**src/rtl/sync_fifo_ctrl_if.sv**
```systemverilog
// rtl/sync_fifo_ctrl_if.sv - push/pop, status and error signals of one FIFO port
interface sync_fifo_ctrl_if #(
  parameter int DATA_W = 32,
  parameter int DEPTH  = 16
);
  localparam int ADDR_W = $clog2(DEPTH);

  logic              flush;
  logic              push;
  logic [DATA_W-1:0] data_in;
  logic              pop;
  logic [DATA_W-1:0] data_out;
  logic              rd_valid;
  logic              full;
  logic              empty;
  logic              almost_full;
  logic              almost_empty;
  logic [ADDR_W:0]   level;
  logic              overflow;
  logic              underflow;
  logic              err_clr;

  modport master (
    output flush, push, data_in, pop, err_clr,
    input  data_out, rd_valid, full, empty, almost_full, almost_empty,
           level, overflow, underflow
  );

  modport slave (
    input  flush, push, data_in, pop, err_clr,
    output data_out, rd_valid, full, empty, almost_full, almost_empty,
           level, overflow, underflow
  );
endinterface

```
**src/rtl/sync_fifo_ctrl.sv**
```systemverilog
// rtl/sync_fifo_ctrl.sv - synchronous FIFO with show-ahead or registered read,
// occupancy thresholds, flush and sticky overflow/underflow flags
module sync_fifo_ctrl #(
  parameter int DATA_W    = 32,
  parameter int DEPTH     = 16,
  parameter int AF_THRESH = 12,
  parameter int AE_THRESH = 2,
  parameter int FWFT      = 1
) (
  input  logic             clk,
  input  logic             rst_n,
  sync_fifo_ctrl_if.slave  bus
);
  localparam int ADDR_W = $clog2(DEPTH);
  localparam logic [ADDR_W:0] LVL_FULL = (ADDR_W+1)'(DEPTH);
  localparam logic [ADDR_W:0] LVL_AF   = (ADDR_W+1)'(AF_THRESH);
  localparam logic [ADDR_W:0] LVL_AE   = (ADDR_W+1)'(AE_THRESH);

  generate
    if (DEPTH < 2 || (DEPTH & (DEPTH - 1)) != 0) begin : g_bad_depth
      $error("sync_fifo_ctrl: DEPTH must be a power of two >= 2");
    end
    if (AF_THRESH < 1 || AF_THRESH > DEPTH) begin : g_bad_af
      $error("sync_fifo_ctrl: AF_THRESH out of range 1..DEPTH");
    end
    if (AE_THRESH < 0 || AE_THRESH > DEPTH - 1) begin : g_bad_ae
      $error("sync_fifo_ctrl: AE_THRESH out of range 0..DEPTH-1");
    end
  endgenerate

  logic [DATA_W-1:0] mem [DEPTH];
  logic [ADDR_W-1:0] wr_ptr;
  logic [ADDR_W-1:0] rd_ptr;
  logic [ADDR_W:0]   level_q;
  logic              ovf_q;
  logic              udf_q;

  logic full_w;
  logic empty_w;
  logic push_ok;
  logic pop_ok;
  logic ovf_set;
  logic udf_set;

  // Accept decisions look only at registered occupancy, so a same-cycle pop
  // never makes room for a push and a same-cycle push never feeds a pop.
  assign full_w  = (level_q == LVL_FULL);
  assign empty_w = (level_q == '0);
  assign push_ok = bus.push && !full_w  && !bus.flush;
  assign pop_ok  = bus.pop  && !empty_w && !bus.flush;
  assign ovf_set = bus.push && full_w   && !bus.flush;
  assign udf_set = bus.pop  && empty_w  && !bus.flush;

  always_ff @(posedge clk or negedge rst_n) begin
    if (!rst_n) begin
      wr_ptr  <= '0;
      rd_ptr  <= '0;
      level_q <= '0;
    end else if (bus.flush) begin
      wr_ptr  <= '0;
      rd_ptr  <= '0;
      level_q <= '0;
    end else begin
      if (push_ok) wr_ptr <= wr_ptr + ADDR_W'(1);
      if (pop_ok)  rd_ptr <= rd_ptr + ADDR_W'(1);
      case ({push_ok, pop_ok})
        2'b10:   level_q <= level_q + (ADDR_W+1)'(1);
        2'b01:   level_q <= level_q - (ADDR_W+1)'(1);
        default: level_q <= level_q;
      endcase
    end
  end

  always_ff @(posedge clk) begin
    if (push_ok) mem[wr_ptr] <= bus.data_in;
  end

  // A fresh error in the same cycle as err_clr must survive the clear.
  always_ff @(posedge clk or negedge rst_n) begin
    if (!rst_n) begin
      ovf_q <= 1'b0;
      udf_q <= 1'b0;
    end else begin
      if (ovf_set)          ovf_q <= 1'b1;
      else if (bus.err_clr) ovf_q <= 1'b0;
      if (udf_set)          udf_q <= 1'b1;
      else if (bus.err_clr) udf_q <= 1'b0;
    end
  end

  generate
    if (FWFT != 0) begin : g_fwft
      assign bus.data_out = mem[rd_ptr];
      assign bus.rd_valid = !empty_w;
    end else begin : g_reg
      logic [DATA_W-1:0] dout_q;
      logic              rv_q;

      // pop_ok already excludes flush, so a flush drops rd_valid and keeps data_out.
      always_ff @(posedge clk or negedge rst_n) begin
        if (!rst_n) begin
          dout_q <= '0;
          rv_q   <= 1'b0;
        end else begin
          rv_q <= pop_ok;
          if (pop_ok) dout_q <= mem[rd_ptr];
        end
      end

      assign bus.data_out = dout_q;
      assign bus.rd_valid = rv_q;
    end
  endgenerate

  assign bus.full         = full_w;
  assign bus.empty        = empty_w;
  assign bus.almost_full  = (level_q >= LVL_AF);
  assign bus.almost_empty = (level_q <= LVL_AE);
  assign bus.level        = level_q;
  assign bus.overflow     = ovf_q;
  assign bus.underflow    = udf_q;

  // Pointer distance modulo DEPTH always equals occupancy modulo DEPTH.
  a_level_range : assert property (@(posedge clk) disable iff (!rst_n)
    level_q <= LVL_FULL);
  a_ptr_level : assert property (@(posedge clk) disable iff (!rst_n)
    (wr_ptr - rd_ptr) == level_q[ADDR_W-1:0]);
endmodule

```
**src/flat_wrapper.sv**
```systemverilog
// flat-port wrapper written by rule: the top's interface ports become plain ports
module sync_fifo_ctrl_flat 
#(
  parameter int DATA_W    = 32,
  parameter int DEPTH     = 16,
  parameter int AF_THRESH = 12,
  parameter int AE_THRESH = 2,
  parameter int FWFT      = 1
)
  (clk, rst_n, bus_flush, bus_push, bus_data_in, bus_pop, bus_err_clr, bus_data_out, bus_rd_valid, bus_full, bus_empty, bus_almost_full, bus_almost_empty, bus_level, bus_overflow, bus_underflow);
  sync_fifo_ctrl_if #(.DATA_W(DATA_W), .DEPTH(DEPTH)) bus_i ();
  input  logic clk;
  input  logic rst_n;
  input wire logic [$bits(bus_i.flush)-1:0] bus_flush;
  input wire logic [$bits(bus_i.push)-1:0] bus_push;
  input wire logic [$bits(bus_i.data_in)-1:0] bus_data_in;
  input wire logic [$bits(bus_i.pop)-1:0] bus_pop;
  input wire logic [$bits(bus_i.err_clr)-1:0] bus_err_clr;
  output wire logic [$bits(bus_i.data_out)-1:0] bus_data_out;
  output wire logic [$bits(bus_i.rd_valid)-1:0] bus_rd_valid;
  output wire logic [$bits(bus_i.full)-1:0] bus_full;
  output wire logic [$bits(bus_i.empty)-1:0] bus_empty;
  output wire logic [$bits(bus_i.almost_full)-1:0] bus_almost_full;
  output wire logic [$bits(bus_i.almost_empty)-1:0] bus_almost_empty;
  output wire logic [$bits(bus_i.level)-1:0] bus_level;
  output wire logic [$bits(bus_i.overflow)-1:0] bus_overflow;
  output wire logic [$bits(bus_i.underflow)-1:0] bus_underflow;
  assign bus_i.flush = bus_flush;
  assign bus_i.push = bus_push;
  assign bus_i.data_in = bus_data_in;
  assign bus_i.pop = bus_pop;
  assign bus_i.err_clr = bus_err_clr;
  assign bus_data_out = bus_i.data_out;
  assign bus_rd_valid = bus_i.rd_valid;
  assign bus_full = bus_i.full;
  assign bus_empty = bus_i.empty;
  assign bus_almost_full = bus_i.almost_full;
  assign bus_almost_empty = bus_i.almost_empty;
  assign bus_level = bus_i.level;
  assign bus_overflow = bus_i.overflow;
  assign bus_underflow = bus_i.underflow;
  sync_fifo_ctrl #(.DATA_W(DATA_W), .DEPTH(DEPTH), .AF_THRESH(AF_THRESH), .AE_THRESH(AE_THRESH), .FWFT(FWFT)) u_core (.clk(clk), .rst_n(rst_n), .bus(bus_i));
endmodule
```
**config.mk**
```make
export PLATFORM = ihp-sg13g2
export DESIGN_NAME = sync_fifo_ctrl_flat
export DESIGN_NICKNAME = d
export VERILOG_FILES = /design/src/rtl/sync_fifo_ctrl_if.sv /design/src/rtl/sync_fifo_ctrl.sv /design/src/flat_wrapper.sv
export SDC_FILE = /design/constraint.sdc
export NUM_CORES = 1
export LEC_CHECK = 0
export BUFFER_PORTS_ARGS = -buffer_cell sg13g2_buf_2
export CORE_MARGIN = 20
export CORE_UTILIZATION = 62
export CTS_BUF_LIST = sg13g2_buf_4 sg13g2_buf_8
export CTS_CLUSTER_SIZE = 5
export DETAILED_ROUTE_END_ITERATION = 7
export PLACE_DENSITY = 0.91
export REMOVE_ABC_BUFFERS = 1
export SYNTH_ARGS = -nofsm -noshare
export SYNTH_HDL_FRONTEND = slang
export SYNTH_SLANG_ARGS = --single-unit
```
**constraint.sdc**
```tcl
create_clock -name clk -period 1.6 [get_ports clk]
set_input_delay 0.24 -clock clk [delete_from_list [all_inputs] [get_ports clk]]
set_output_delay 0.24 -clock clk [all_outputs]
set_load 0.02 [all_outputs]
```
Word-level counts from Yosys, hierarchy flattened
Memories as Yosys holds them, arrays and structs flattened.
Cells that the tools add are included.
{"block": "word_totals", "elab_cells": 43, "regBits": 15, "inputBits": 38, "ram_bits": 512, "out_inout_bits": 44, "mem_count": 1}
{"block": "classes", "reduce_logical": 17, "addsub": 4, "mux": 11, "n_lt_le_gt_ge": 2, "n_eq_ne": 3}
{"memory": "u_core.mem", "words": 16, "word_bits": 32, "rd": 1, "rd_ports_with_merged_regs": 0, "wr": 1, "line_no": "sync_fifo_ctrl.sv:31", "rtl": "logic [DATA_W-1:0] mem [DEPTH];"}
{"operator": "4-bit 2-to-1 mux", "count": 4}
{"operator": "5-bit case mux with 2 select lines", "count": 1}
{"operator": "4-bit by 1-bit adder with 4-bit output, second input constant", "count": 2}
{"operator": "1-bit logical AND", "count": 8}
{"operator": "2-bit nonzero test", "count": 4}
{"operator": "5-bit by 1-bit adder with 5-bit output, second input constant", "count": 1}
{"operator": "5-bit equality test, second input constant", "count": 1}
{"operator": "5-bit by 4-bit >= comparator with 1-bit output, second input constant", "count": 1}
{"operator": "5-bit by 2-bit <= comparator with 1-bit output, second input constant", "count": 1}
{"operator": "5-bit zero test", "count": 1}
{"operator": "1-bit 2-to-1 mux", "count": 5}
{"operator": "5-bit 2-to-1 mux", "count": 1}
{"operator": "5-bit by 1-bit subtractor with 5-bit output, second input constant", "count": 1}
{"operator": "1-bit zero test", "count": 3}
{"operator": "3-bit nonzero test", "count": 1}
{"operator": "2-bit by 1-bit equality test with 1-bit output, second input constant", "count": 1}
{"operator": "2-bit equality test, second input constant", "count": 1}

Depth between registers and ports, before layout
Gate-level depths: netlist of the first run.
{"block": "logic_depth", "depth_word": 7, "mapped_depth": 10, "ltp_nobuf": 6}

Worst setup path before layout of the first run
Ideal clock, no wire load.
{"block": "synth_path", "path_type": "reg2out", "startpoint": "register u_core.rd_ptr[1]", "endpoint": "output bus_data_out[14]", "t_required_ps": 1360, "arrival_ps": 1261, "n_path_buf": 3, "path_stages_with_launch": 6, "path_slack_ps": 99, "cell_sequence": "dfrbpq_1 > buf_1 > buf_2 > buf_1 > mux4_1 > mux4_1"}
{"block": "synth_between", "elab_chain_cells": 1}
{"element": "from (decl)", "line_no": "sync_fifo_ctrl.sv:33", "rtl": "logic [ADDR_W-1:0] rd_ptr;"}
{"element": "from (signal assigned)", "line_no": "sync_fifo_ctrl.sv:65", "rtl": "if (pop_ok) rd_ptr <= rd_ptr + ADDR_W'(1);"}
{"element": "memory 16 x 32 bit"}
{"element": "to (decl)", "line_no": "flat_wrapper.sv:19", "rtl": "output wire logic [$bits(bus_i.data_out)-1:0] bus_data_out;"}
No other way between the ends.

Worst setup path after layout of the first run
{"block": "layout_path", "startpoint": "register u_core.rd_ptr[0]", "endpoint": "output bus_data_out[5]"}
Same word-level chain as after synthesis.

==> results of run 1 <==
-- final timing paths --
path | endpoint | cells past startpoint
hold / removal | u_core.mem[10][21] | 2
min in group asynchronous | u_core.bus.level[2] | 1
setup / recovery | bus_data_out[5] | 7
max in group asynchronous | u_core.wr_ptr[1] | 2
setup reg to reg | u_core.mem[8][20] | 9
hold reg to reg | u_core.bus.underflow | 2
-- cell usage in the layout, fill, tap and decap left out --
cell type          n
sg13g2_inv_2       2
sg13g2_or4_1       3
sg13g2_nor2b_1     3
sg13g2_nand3b_1    2
sg13g2_nand3_1    11
sg13g2_a22oi_1     9
sg13g2_dfrbpq_2    3
sg13g2_nor2_2      5
sg13g2_nor4_2      5
sg13g2_or2_1       3
sg13g2_o21ai_1    14
sg13g2_mux4_1    140
sg13g2_xnor2_1     5
sg13g2_buf_1     138
sg13g2_buf_8     198
sg13g2_nor2b_2     2
sg13g2_nand2_2    12
sg13g2_buf_16     22
sg13g2_nor4_1      1
sg13g2_a21oi_1     5
sg13g2_inv_1       6
sg13g2_buf_4      41
sg13g2_and2_1      4
sg13g2_nor2_1     13
sg13g2_a21o_1      1
sg13g2_a221oi_1    6
sg13g2_nand2b_1    7
sg13g2_a21oi_2     6
sg13g2_nor3_1      4
sg13g2_xor2_1      3
sg13g2_nand2_1    23
sg13g2_dfrbpq_1  524
sg13g2_buf_2     119
sg13g2_mux2_1    540
sg13g2_nor3_2      2
sg13g2_tiehi     512
sg13g2_inv_4       1
-- logic make-up after synthesis --
group	Yosys count	synth area share, %
XOR/XNOR	8	0.262
AO/OA/AOI/OAI	41	0.956
multiplexers	680	34.1
flip-flops	527	58.2
other	1	0.0163
buffers and inverters	195	4.51
AND/OR/NAND/NOR	100	2.02
-- power groups by stage --
stage	sequential (W)	combinational [W]	clock [W]
after floorplan	0.0201	0.00374	0
final	0.0198	0.00594	0.00980
after global routing	0.0199	0.00621	0.0103
after CTS	0.0198	0.00522	0.00961
after global placement	0.0199	0.00453	0
after detailed placement	0.0199	0.00464	0
-- per-stage QoR --
| stage | util, % | hold WS [ns] | instance area (sq um) | setup TNS (ns) | worst slack (ns) |
|---|---|---|---|---|---|
| floorplan | - | 0.296 | 46200 | -312.69 | -2.30 |
| global placement | 69.9 | 0.277 | 49400 | -1.72 | -0.0647 |
| detailed placement | 69.9 | 0.296 | 49400 | -3.40 | -0.124 |
| CTS | 75.9 | 0.0522 | 53700 | -3.05 | -0.132 |
| global route | 77.2 | 0.0402 | 54600 | -7.87 | -0.270 |
| finish | 77.2 | 0.0827 | 54600 | -3.13 | -0.179 |
-- flip-flops by register name (all words and copies together), names as in the netlist --
name	count
u_core.rd_ptr	4
u_core.bus.overflow	1
u_core.wr_ptr	4
u_core.bus.level	5
u_core.mem	512
u_core.bus.underflow	1
-- worst max-delay path: cells and delay by family, from the launching register on --
kind	cells	cell delay, ns
flops	1	0.23
simple gates	2	0.16
buf+inv	3	0.35
mux	1	0.20
compound gates	1	0.24
-- cell type report --
| cell class | instances | area [sq um] | share of cell area (%) |
|---|---|---|---|
| multi-input combinational | 829 | 16700 | 30.5 |
| inverter | 9 | 58.1 | 0.106 |
| tie | 512 | 3720 | 6.80 |
| timing repair buffer | 388 | 5280 | 9.66 |
| clock buffer | 130 | 3070 | 5.61 |
| sequential | 527 | 25800 | 47.3 |
-- what timing repair did --
item | 4_1_cts | 5_1_grt
setup endpoints to repair | 64 | 230
pin swaps | 9 | 14
resized for setup | 121 | 58
setup buffers | 23 | 39
-- metal layers --
metal / global-route usage, % / vias to the layer above / part of all wire [%]
Metal5: 0 / - / 0.0021
Metal4: 0.552 / 2 / 5.8
Metal3: 17.2 / 711 / 37
Metal2: 33.6 / 7939 / 57
Metal1: - / 7469 / -
==> qor.log, run 1 <==
[place] cell count after placement 2203
[routing] drc violations 0
[critical_path] CP most frequent cell sg13g2_buf_2
[synthesis] Post-synth top cells 540 x sg13g2_mux2_1, 527 x sg13g2_dfrbpq_1, 140 x sg13g2_mux4_1, 104 x sg13g2_buf_1, 42 x sg13g2_buf_4
[timing] max-fanout violation count 1
[clocking] clock transition at the register clock pins on the worst setup and hold paths after CTS 0.03 ns
[synthesis] cells taking the most area after synthesis sg13g2_dfrbpq_1 58%, sg13g2_mux2_1 22%, sg13g2_mux4_1 12%, sg13g2_buf_1 1.7%, sg13g2_buf_4 1.4%
[routing] drt via density 6.73
[critical_path] Arr. time, crit path 1.54 ns
[synthesis] sequential area share after synthesis 58.2%
[pwr] switching share of total power 18.8%
[timing] worst clock skew 0.0112 ns
[place] routability congestion estimate 0.478
[pwr] sequential power share 55.8%
[layout] net total in the final layout 2428
[floorplanning] x dimension of the die 308 um
[layout] final std cells w/o fill 2395
[pwr] pwr/cell area 651 nW/um^2
[timing] final max-slew violation count 0
[pwr] power share of the combinational group 16.7%
[timing] Peak Freq 0.562 GHz
[synthesis] most common cell in the netlist sg13g2_mux2_1
[hold_path] kind of path behind the tightest hold check input pin to register
[synthesis] Warnings, synthesis 1
[pwr] Final Total Pwr 0.0356 W
[grt] total global routing track utilization 12.4%
[grt] maximum number of pins on one net before global-route repair 17
[pwr] leakage power total 1530 nW
[critical_path] crit-path max cell delay 0.24 ns
[clocking] number of buffers inserted during clock tree synthesis 123
[floorplanning] cell row count 70
[routing] number of detailed-routing iterations run before antenna repair 5
[routing] sum of routed wire segments on Metal2 54100 um
[clocking] TritonCTS clock tree done
[timing] worst slew margin relative to its limit 84.8%
[layout] fill count 2213
[timing] minimum period implied by the final worst setup slack 1.78 ns
[clocking] clock sink count 527
[floorplanning] Die Area 94600 sq um
[floorplanning] Tap Count 0
[critical_path] startpoint of the worst-slack reg-to-reg timing path u_core.bus.level[0]
[synthesis] netlist area before placement 44400 sq um
[grt] antenna violations before repair 0
[critical_path] required time worst endpoint 1.36 ns
[critical_path] library cell contributing the largest single delay on the critical path sg13g2_a221oi_1
[layout] antenna diode instance count 0
[synthesis] area leader, netlist sg13g2_dfrbpq_1
[timing] Slew @ Worst Pin 0.382 ns
[routing] antenna-violating nets left 0
[place] # port buffers 81
[routing] WL Metal4 5510 um
[routing] detailed-route via count 16100
[critical_path] startpoint of the worst setup timing path u_core.rd_ptr[0]
[critical_path] biggest fanout along the worst timing path 5
[synthesis] mean cell area of the mapped netlist 28.6 sq um
[layout] fraction of final layout cells sized beyond drive strength 1 17.5%
[grt] first-pass GRT wire length 135000 um
[synthesis] top flip-flop cell by instance count after synthesis sg13g2_dfrbpq_1
[clocking] clk root buf sg13g2_buf_8
[clocking] clock insertion delay at the later pin of the skew report 0.36 ns
[synthesis] number of cells produced by synthesis 1552
[clocking] maximum buffer depth of the clock tree 3
[floorplanning] die outline height 308 um
[layout] growth of design area from synthesis to finish 23.1%
[grt] GRT Residual Overflow 0
[critical_path] start-to-end type of the worst setup path register to primary output
[synthesis] number of distinct standard cells referenced by the synthesized netlist 31
[routing] routed length on Metal3 35700 um
[place] post-detail-place hpwl 59100 um
[critical_path] element type at the critical path end primary output
[clocking] CTS H-tree depth 4
[flow_run] max-cap viol count 0
[timing] setup repair after global routing missed its margin true
[timing] number of endpoints with negative hold slack in the final report 0
[run_status] run status complete, but fails checks
[pwr] worst vdd ir 0.0125 V
[floorplanning] starting density of the core 62.8%
[clocking] number of buffers inserted for hold repair after clock tree synthesis 0
[critical_path] nature of the critical path startpoint register
[timing] post-layout worst setup margin -0.179 ns
[timing] Period Utilization, post-route 111%
[hold_path] Worst Hold Launch bus_data_in[21]
[pwr] switching component of the power 0.00668 W
[routing] drt initial violations 1201
[routing] total length of routed wires 95300 um
[synthesis] Seq cells post-synth 527
[critical_path] Register-to-Register Setup Slack 0.01 ns
[synthesis] area share of the largest cell type after synthesis 58.2%
[floorplanning] core area 70700 sq um
[pwr] cell internal power dissipation 0.0289 W
[routing] DR WL/cell 39.8 um
[run_status] violations in the final reports max-fanout violations, negative setup slack
[pwr] clock network fraction of design power 27.5%
[floorplanning] I/O pin total 82
[grt] vias in the first global route 16300
[timing] Finish-stage setup viols 32
[critical_path] sequence of cells on the critical path buf_2 -> buf_8 -> mux4_1 -> nor2_1 -> or2_1 -> a221oi_1 -> buf_2
No activity file was read; power rests on OpenSTA's default activity.
==> inputs of run 2 (changes only) <==
--- a/config.mk
+++ b/config.mk
@@ -11,6 +11,7 @@
 export CTS_BUF_LIST = sg13g2_buf_4 sg13g2_buf_8
 export CTS_CLUSTER_SIZE = 5
 export DETAILED_ROUTE_END_ITERATION = 7
+export MAX_ROUTING_LAYER = Metal4
 export PLACE_DENSITY = 0.91
 export REMOVE_ABC_BUFFERS = 1
 export SYNTH_ARGS = -nofsm -noshare
==> run 2 against run 1 <==
  * Critical path depth is 1 higher
  * Die area stayed put
  * Via count is 0.18% lower
  * The run still ends with max-fanout violations, negative setup slack unresolved
  * Utilization hardly changed
  * Largest power group unchanged
  * Critical endpoint is now bus_data_out[12]
  * Clock power hardly changed
  * Flip-flop and latch count stayed put
  * Sequential power hardly changed
  * Cell area hardly changed
  * Sequential share of layout area hardly changed
  * First-iteration DRC count is 9.1% lower
  * Cell count stayed put
  * Register-to-register slack worse by 0.02 ns
==> qor.log, run 2 (synthesis gave the netlist of run 1 again) <==
[run_status] run status complete, but fails checks
[run_status] violations in the final reports max-fanout violations, negative setup slack
[floorplanning] cell row count 70 [unchanged]
[floorplanning] x dimension of the die 308 um [unchanged]
[layout] register with the highest flop count u_core.mem
[layout] fraction of final layout cells sized beyond drive strength 1 17.5% [+0.042 points]
[clocking] number of buffers inserted for hold repair after clock tree synthesis 0 [unchanged]
[critical_path] Arr. time, crit path 1.52 ns [-0.02 ns]
[floorplanning] I/O pin total 82 [unchanged]
[layout] antenna diode instance count 0 [unchanged]
[clocking] clk root buf sg13g2_buf_8
[critical_path] required time worst endpoint 1.36 ns [about the same]
[layout] fill count 2207 [-0.27%]
[grt] vias in the first global route 16300 [+0.33%]
[routing] antenna-violating nets left 0 [unchanged]
[layout] net total in the final layout 2428 [unchanged]
[clocking] number of buffers inserted during clock tree synthesis 123 [unchanged]
[critical_path] biggest fanout along the worst timing path 6 [+1]
[grt] GRT Residual Overflow 0 [unchanged]
[timing] post-layout worst setup margin -0.161 ns [+0.0182 ns]
[routing] DR WL/cell 39.7 um [-0.20%]
[timing] worst slew margin relative to its limit 84.6% [-0.19 points]
[grt] maximum number of pins on one net before global-route repair 17 [unchanged]
[timing] minimum period implied by the final worst setup slack 1.76 ns [-0.0182 ns]
[place] routability congestion estimate 0.587 [+23%]
[critical_path] startpoint of the worst setup timing path u_core.rd_ptr[2]
[timing] setup repair after global routing missed its margin true
[layout] most common cell after layout, fill and taps aside sg13g2_mux2_1
[routing] sum of routed wire segments on Metal2 54700 um [+1.1%]
[pwr] pwr/cell area 651 nW/um^2 [about the same]
[critical_path] sequence of cells on the critical path buf_8 -> buf_16 -> mux2_1 -> a22oi_1 -> nand2_2 -> o21ai_1 -> a21oi_2 -> buf_8
[routing] drt initial violations 1092 [-9.1%]
[grt] first-pass GRT wire length 135000 um [+0.44%]
[place] post-detailed-placement cell area 49400 sq um [unchanged]
[routing] WL Metal4 4710 um [-15%]
[critical_path] startpoint of the worst-slack reg-to-reg timing path u_core.bus.level[0]
[critical_path] start-to-end type of the worst setup path register to primary output
[clocking] TritonCTS clock tree done
[pwr] leakage power total 1530 nW [about the same]
[clocking] maximum buffer depth of the clock tree 3 [unchanged]
[floorplanning] die outline height 308 um [unchanged]
[clocking] clock sink count 527 [unchanged]
[floorplanning] Die Area 94600 sq um [unchanged]
[place] post-detail-place hpwl 59100 um [unchanged]
[routing] drc violations 0 [unchanged]
[critical_path] nature of the critical path startpoint register
[timing] Finish-stage setup viols 37 [+16%]
[timing] final sum of negative setup slack -3.11 ns [+0.0144 ns]
[timing] Period Utilization, post-route 110% [-1.1 points]
[floorplanning] Tap Count 0 [unchanged]
[timing] Worst Hold Margin 0.0834 ns [+0.000712 ns]
[routing] total length of routed wires 95100 um [-0.20%]
[timing] Peak Freq 0.568 GHz [+1.0%]
[grt] antenna violations before repair 0 [unchanged]
[routing] detailed-route via count 16100 [-0.18%]
[layout] total non-filler cell area in the finished layout 54600 sq um [about the same]
[floorplanning] core area 70700 sq um [unchanged]
[clocking] clock transition at the register clock pins on the worst setup and hold paths after CTS 0.03 ns [about the same]
[critical_path] buffers plus inverters on the worst setup path 3 [unchanged]
[grt] total global routing track utilization 17.1% [+4.7 points]
[hold_path] Worst Hold Launch bus_data_in[21]
[clocking] clock insertion delay at the later pin of the skew report 0.36 ns [about the same]
[layout] growth of design area from synthesis to finish 23.1% [about the same]
[place] setup slack after placement -0.124 ns [unchanged]
[timing] number of endpoints with negative hold slack in the final report 0 [unchanged]
[timing] max-fanout violation count 1 [unchanged]
[timing] worst clock skew 0.0142 ns [+0.00295 ns]
[routing] number of detailed-routing iterations run before antenna repair 5 [unchanged]
[critical_path] element type at the critical path end primary output
[critical_path] Worst path top cell family by delay compound AO/OA/AOI/OAI gates
[timing] Slew @ Worst Pin 0.387 ns [+0.00466 ns]
[floorplanning] starting density of the core 62.8% [unchanged]
[critical_path] crit-path max cell delay 0.23 ns [about the same]
[pwr] worst vdd ir 0.0124 V [-0.83%]
[critical_path] CP most frequent cell sg13g2_buf_8
[routing] drt via density 6.72 [-0.18%]
[place] # port buffers 81 [unchanged]
[flow_run] max-cap viol count 0 [unchanged]
[pwr] Final Total Pwr 0.0356 W [about the same]
[routing] routed length on Metal3 35700 um [about the same]
[critical_path] library cell contributing the largest single delay on the critical path sg13g2_dfrbpq_2
[clocking] CTS H-tree depth 4 [unchanged]
[layout] number of flip-flops in the largest register 512 [unchanged]
[layout] leading cell types in the layout, fill and taps excluded 540 x sg13g2_mux2_1, 524 x sg13g2_dfrbpq_1, 512 x sg13g2_tiehi
[timing] final max-slew violation count 0 [unchanged]
[hold_path] kind of path behind the tightest hold check input pin to register
==> run 2: cell types whose count changed in the layout (fill, tap and decap cells not counted) <==
cell          delta
sg13g2_buf_1     -1
sg13g2_buf_2     +1
==> run 2: power by group <==
group	internal, W	total [W]	switching, W
clock network	0.00593	0.00978	0.00385
logic	0.00362	0.00594	0.00232
registers	0.0194	0.0198	0.000486
==> run 2: layout make-up <==
type / count / area (sq um) / share of cell area, %
Clock buffer: 130 / 3070 / 5.61
Inverter: 9 / 58.1 / 0.106
Multi-Input combinational cell: 829 / 16700 / 30.5
Sequential cell: 527 / 25800 / 47.3
Tie cell: 512 / 3720 / 6.80
Timing Repair Buffer: 388 / 5280 / 9.66
==> run 2: timing repair <==
item | CTS | global route
endpoints found under the setup margin | 64 | 228
resized for setup | 121 | 58
setup buffers | 23 | 39
pin swaps | 9 | 14
==> run 2: worst paths after layout <==
path	to	cells past startpoint	slack, ns
min in group asynchronous	u_core.bus.level[2]	1	0.14
max in group asynchronous	u_core.rd_ptr[0]	2	1.13
max reg2reg	u_core.mem[13][26]	9	-0.01
max	bus_data_out[12]	8	-0.16
min reg2reg	u_core.bus.underflow	2	0.30
min	u_core.mem[10][21]	2	0.08
==> run 2: per-stage QoR <==
step           util [%]  cells
2_1_floorplan         -   1877
3_3_place_gp       69.9   2203
3_5_place_dp       69.9   2203
4_1_cts            75.9   2356
5_1_grt            77.2   2395
6_report           77.2   2395
==> run 2: metal layers <==
metal | global-route usage, % | vias to the layer above | share of wire [%]
Metal5 | - | - | 0
Metal1 | - | 7459 | -
Metal2 | 33.6 | 7983 | 58
Metal4 | 0.593 | 0 | 5.0
Metal3 | 17.2 | 650 | 38
==> inputs of run 3 (changes only) <==
--- a/config.mk
+++ b/config.mk
@@ -13,7 +13,6 @@
 export DETAILED_ROUTE_END_ITERATION = 7
 export MAX_ROUTING_LAYER = Metal4
 export PLACE_DENSITY = 0.91
-export REMOVE_ABC_BUFFERS = 1
 export SYNTH_ARGS = -nofsm -noshare
 export SYNTH_HDL_FRONTEND = slang
 export SYNTH_SLANG_ARGS = --single-unit
==> run 3 against run 2 <==
  * The flow still finishes with violations (max-fanout violations, negative setup slack)
  * Sequential power is essentially flat
  * Global-route usage grew 0.17 points
  * Critical endpoint is now bus_data_out[5]
  * Largest power group unchanged
  * First-iteration DRC count is 8.0% higher
  * Critical path depth shrank 1
  * Cell area down 0.13%
  * Total power is 0.14% higher
  * Clock-buffer cell count unchanged
  * Hold slack worse by 0.0090 ns
  * Clock skew fell by 0.0041 ns
  * Routed wire length shrank 1.4%
  * Sequential share of layout area grew 0.060 points
==> qor.log, run 3 (synthesis gave the netlist of run 1 again) <==
[run_status] run status complete, but fails checks
[run_status] violations in the final reports max-fanout violations, negative setup slack
[clocking] maximum buffer depth of the clock tree 3 [unchanged]
[timing] post-layout worst setup margin -0.175 ns [-0.0136 ns]
[timing] final max-slew violation count 0 [unchanged]
[timing] minimum period implied by the final worst setup slack 1.77 ns [+0.0136 ns]
[routing] total length of routed wires 93700 um [-1.4%]
[pwr] leakage power total 1530 nW [about the same]
[critical_path] buffers plus inverters on the worst setup path 3 [unchanged]
[routing] sum of routed wire segments on Metal2 52700 um [-3.6%]
[routing] WL Metal4 4800 um [+2.0%]
[pwr] pwr/cell area 652 nW/um^2 [+0.27%]
[layout] final std cells w/o fill 2395 [unchanged]
[layout] most common cell after layout, fill and taps aside sg13g2_mux2_1
[timing] Peak Freq 0.563 GHz [-0.77%]
[flow_run] max-cap viol count 0 [unchanged]
[floorplanning] Tap Count 0 [unchanged]
[grt] GRT Residual Overflow 0 [unchanged]
[place] routability congestion estimate 0.586 [-0.20%]
[clocking] TritonCTS clock tree done
[routing] drc violations 0 [unchanged]
[critical_path] library cell contributing the largest single delay on the critical path sg13g2_dfrbpq_2
[layout] number of flip-flops in the largest register 512 [unchanged]
[grt] antenna violations before repair 0 [unchanged]
[layout] fraction of final layout cells sized beyond drive strength 1 17.0% [-0.50 points]
[timing] Worst Hold Margin 0.0744 ns [-0.00901 ns]
[floorplanning] die outline height 308 um [unchanged]
[critical_path] biggest fanout along the worst timing path 6 [unchanged]
[grt] maximum number of pins on one net before global-route repair 17 [unchanged]
[floorplanning] core area 70700 sq um [unchanged]
[critical_path] start-to-end type of the worst setup path register to primary output
[layout] growth of design area from synthesis to finish 22.9%
[layout] Sequential Area 25800 sq um [unchanged]
[timing] Slew @ Worst Pin 0.359 ns [-0.0284 ns]
[clocking] clock transition at the register clock pins on the worst setup and hold paths after CTS 0.03 ns [about the same]
[routing] antenna-violating nets left 0 [unchanged]
[critical_path] element type at the critical path end primary output
[clocking] clk root buf sg13g2_buf_8
[routing] drt via density 6.66 [-0.90%]
[place] # port buffers 81 [unchanged]
[layout] fill count 2223 [+0.72%]
[floorplanning] x dimension of the die 308 um [unchanged]
[routing] DR WL/cell 39.1 um [-1.4%]
[timing] Period Utilization, post-route 111% [+0.85 points]
[timing] worst slew margin relative to its limit 85.7% [+1.1 points]
[critical_path] crit-path max cell delay 0.23 ns [about the same]
[routing] routed length on Metal3 36200 um [+1.4%]
[clocking] clock insertion delay at the later pin of the skew report 0.37 ns [about the same]
[grt] total global routing track utilization 17.3% [+0.17 points]
[place] post-detail-place hpwl 60600 um [+2.7%]
[hold_path] kind of path behind the tightest hold check input pin to register
[clocking] clock sink count 527 [unchanged]
[critical_path] nature of the critical path startpoint register
[floorplanning] I/O pin total 82 [unchanged]
[clocking] number of buffers inserted for hold repair after clock tree synthesis 0 [unchanged]
[critical_path] required time worst endpoint 1.36 ns [about the same]
[routing] detailed-route via count 15900 [-0.90%]
[floorplanning] Die Area 94600 sq um [unchanged]
[grt] vias in the first global route 16600 [+1.5%]
[floorplanning] starting density of the core 62.8% [unchanged]
[critical_path] Worst path top cell family by delay buffers and inverters
[place] cell count after placement 2210 [+0.32%]
[clocking] number of buffers inserted during clock tree synthesis 123 [unchanged]
[layout] area taken by multi-input logic gates 16700 sq um [about the same]
[floorplanning] cell row count 70 [unchanged]
[layout] antenna diode instance count 0 [unchanged]
[timing] worst clock skew 0.0100 ns [-0.00413 ns]
[layout] leading cell types in the layout, fill and taps excluded 540 x sg13g2_mux2_1, 524 x sg13g2_dfrbpq_1, 512 x sg13g2_tiehi
[critical_path] Arr. time, crit path 1.53 ns [about the same]
[timing] setup repair after global routing missed its margin true
[grt] first-pass GRT wire length 136000 um [+0.99%]
[layout] net total in the final layout 2428 [unchanged]
[timing] number of endpoints with negative hold slack in the final report 0 [unchanged]
[routing] drt initial violations 1179 [+8.0%]
[routing] uppermost signal routing layer after detailed routing Metal4
[clocking] CTS H-tree depth 4 [unchanged]
[routing] number of detailed-routing iterations run before antenna repair 5 [unchanged]
[timing] max-fanout violation count 1 [unchanged]
[critical_path] sequence of cells on the critical path buf_8 -> mux2_1 -> a221oi_1 -> buf_2 -> or2_1 -> a221oi_1 -> buf_2
[timing] Finish-stage setup viols 32 [-14%]
[layout] register with the highest flop count u_core.mem
[pwr] worst vdd ir 0.0277 V [+120%]
## run 3: cell count changes in the layout (fill, tap and decap cells not counted), moves of 3 or more
| cell | change |
|---|---|
| sg13g2_buf_1 | +12 |
| sg13g2_nor2_2 | -3 |
| sg13g2_buf_16 | +6 |
| sg13g2_nor2_1 | +3 |
| sg13g2_buf_8 | -17 |
| sg13g2_buf_4 | -3 |
## run 3: per-layer routing
metal / up-vias / track usage, %
Metal1: 7456 / -
Metal2: 7857 / 33.6
Metal3: 634 / 17.6
Metal4: 0 / 0.692
Metal5: - / -
## run 3: final timing paths
kind                       slack (ns)                 start  depth (start not counted)                    to
min                              0.07             bus_flush                          2   u_core.bus.level[4]
min reg2reg                      0.30  u_core.bus.underflow                          2  u_core.bus.underflow
max in group asynchronous        1.06                 rst_n                          2      u_core.rd_ptr[3]
min in group asynchronous        0.16                 rst_n                          1   u_core.bus.level[2]
max reg2reg                      0.06   u_core.bus.level[0]                          8      u_core.mem[2][0]
max                             -0.17      u_core.rd_ptr[2]                          7       bus_data_out[5]
## run 3: worst register-to-register path, stage by stage (launching register included)
cell,delay (ns)
sg13g2_dfrbpq_1,0.25
sg13g2_nor4_2,0.08
sg13g2_nand2_2,0.07
sg13g2_inv_4,0.05
sg13g2_nor4_2,0.25
sg13g2_nand2_1,0.16
sg13g2_buf_1,0.17
sg13g2_buf_2,0.20
sg13g2_mux2_1,0.21
## run 3: cell type report
| cell class | instances | area share [%] |
|---|---|---|
| Clock buffer | 130 | 5.62 |
| Inverter | 9 | 0.106 |
| Multi-Input combinational cell | 829 | 30.6 |
| Sequential cell | 527 | 47.3 |
| Tie cell | 512 | 6.81 |
| Timing Repair Buffer | 388 | 9.55 |
## run 3: report_power, final
group / switching [W] / internal (W)
clock: 0.00382 / 0.00593
sequential: 0.000508 / 0.0194
combinational: 0.00232 / 0.00367
## run 3: timing repair
| item | 4_1_cts | 5_1_grt |
|---|---|---|
| setup buffers | 35 | 26 |
| gates resized for setup | 144 | 48 |
| pin swaps | 13 | 20 |
| endpoints found under the setup margin | 52 | 194 |
## run 3: metrics by stage
stage                     cell area (sq um)  total power [W]  util, %  setup TNS, ns  setup slack (ns)
after floorplan                       48100           0.0233        -              0            0.0989
after global placement                49300           0.0244     69.8              0            0.0787
after detailed placement              49300           0.0246     69.8              0          0.000682
after CTS                             54100           0.0351     76.5          -3.55            -0.173
after global routing                  54600           0.0364     77.1          -6.61            -0.322
final                                 54600           0.0356     77.1          -2.96            -0.175
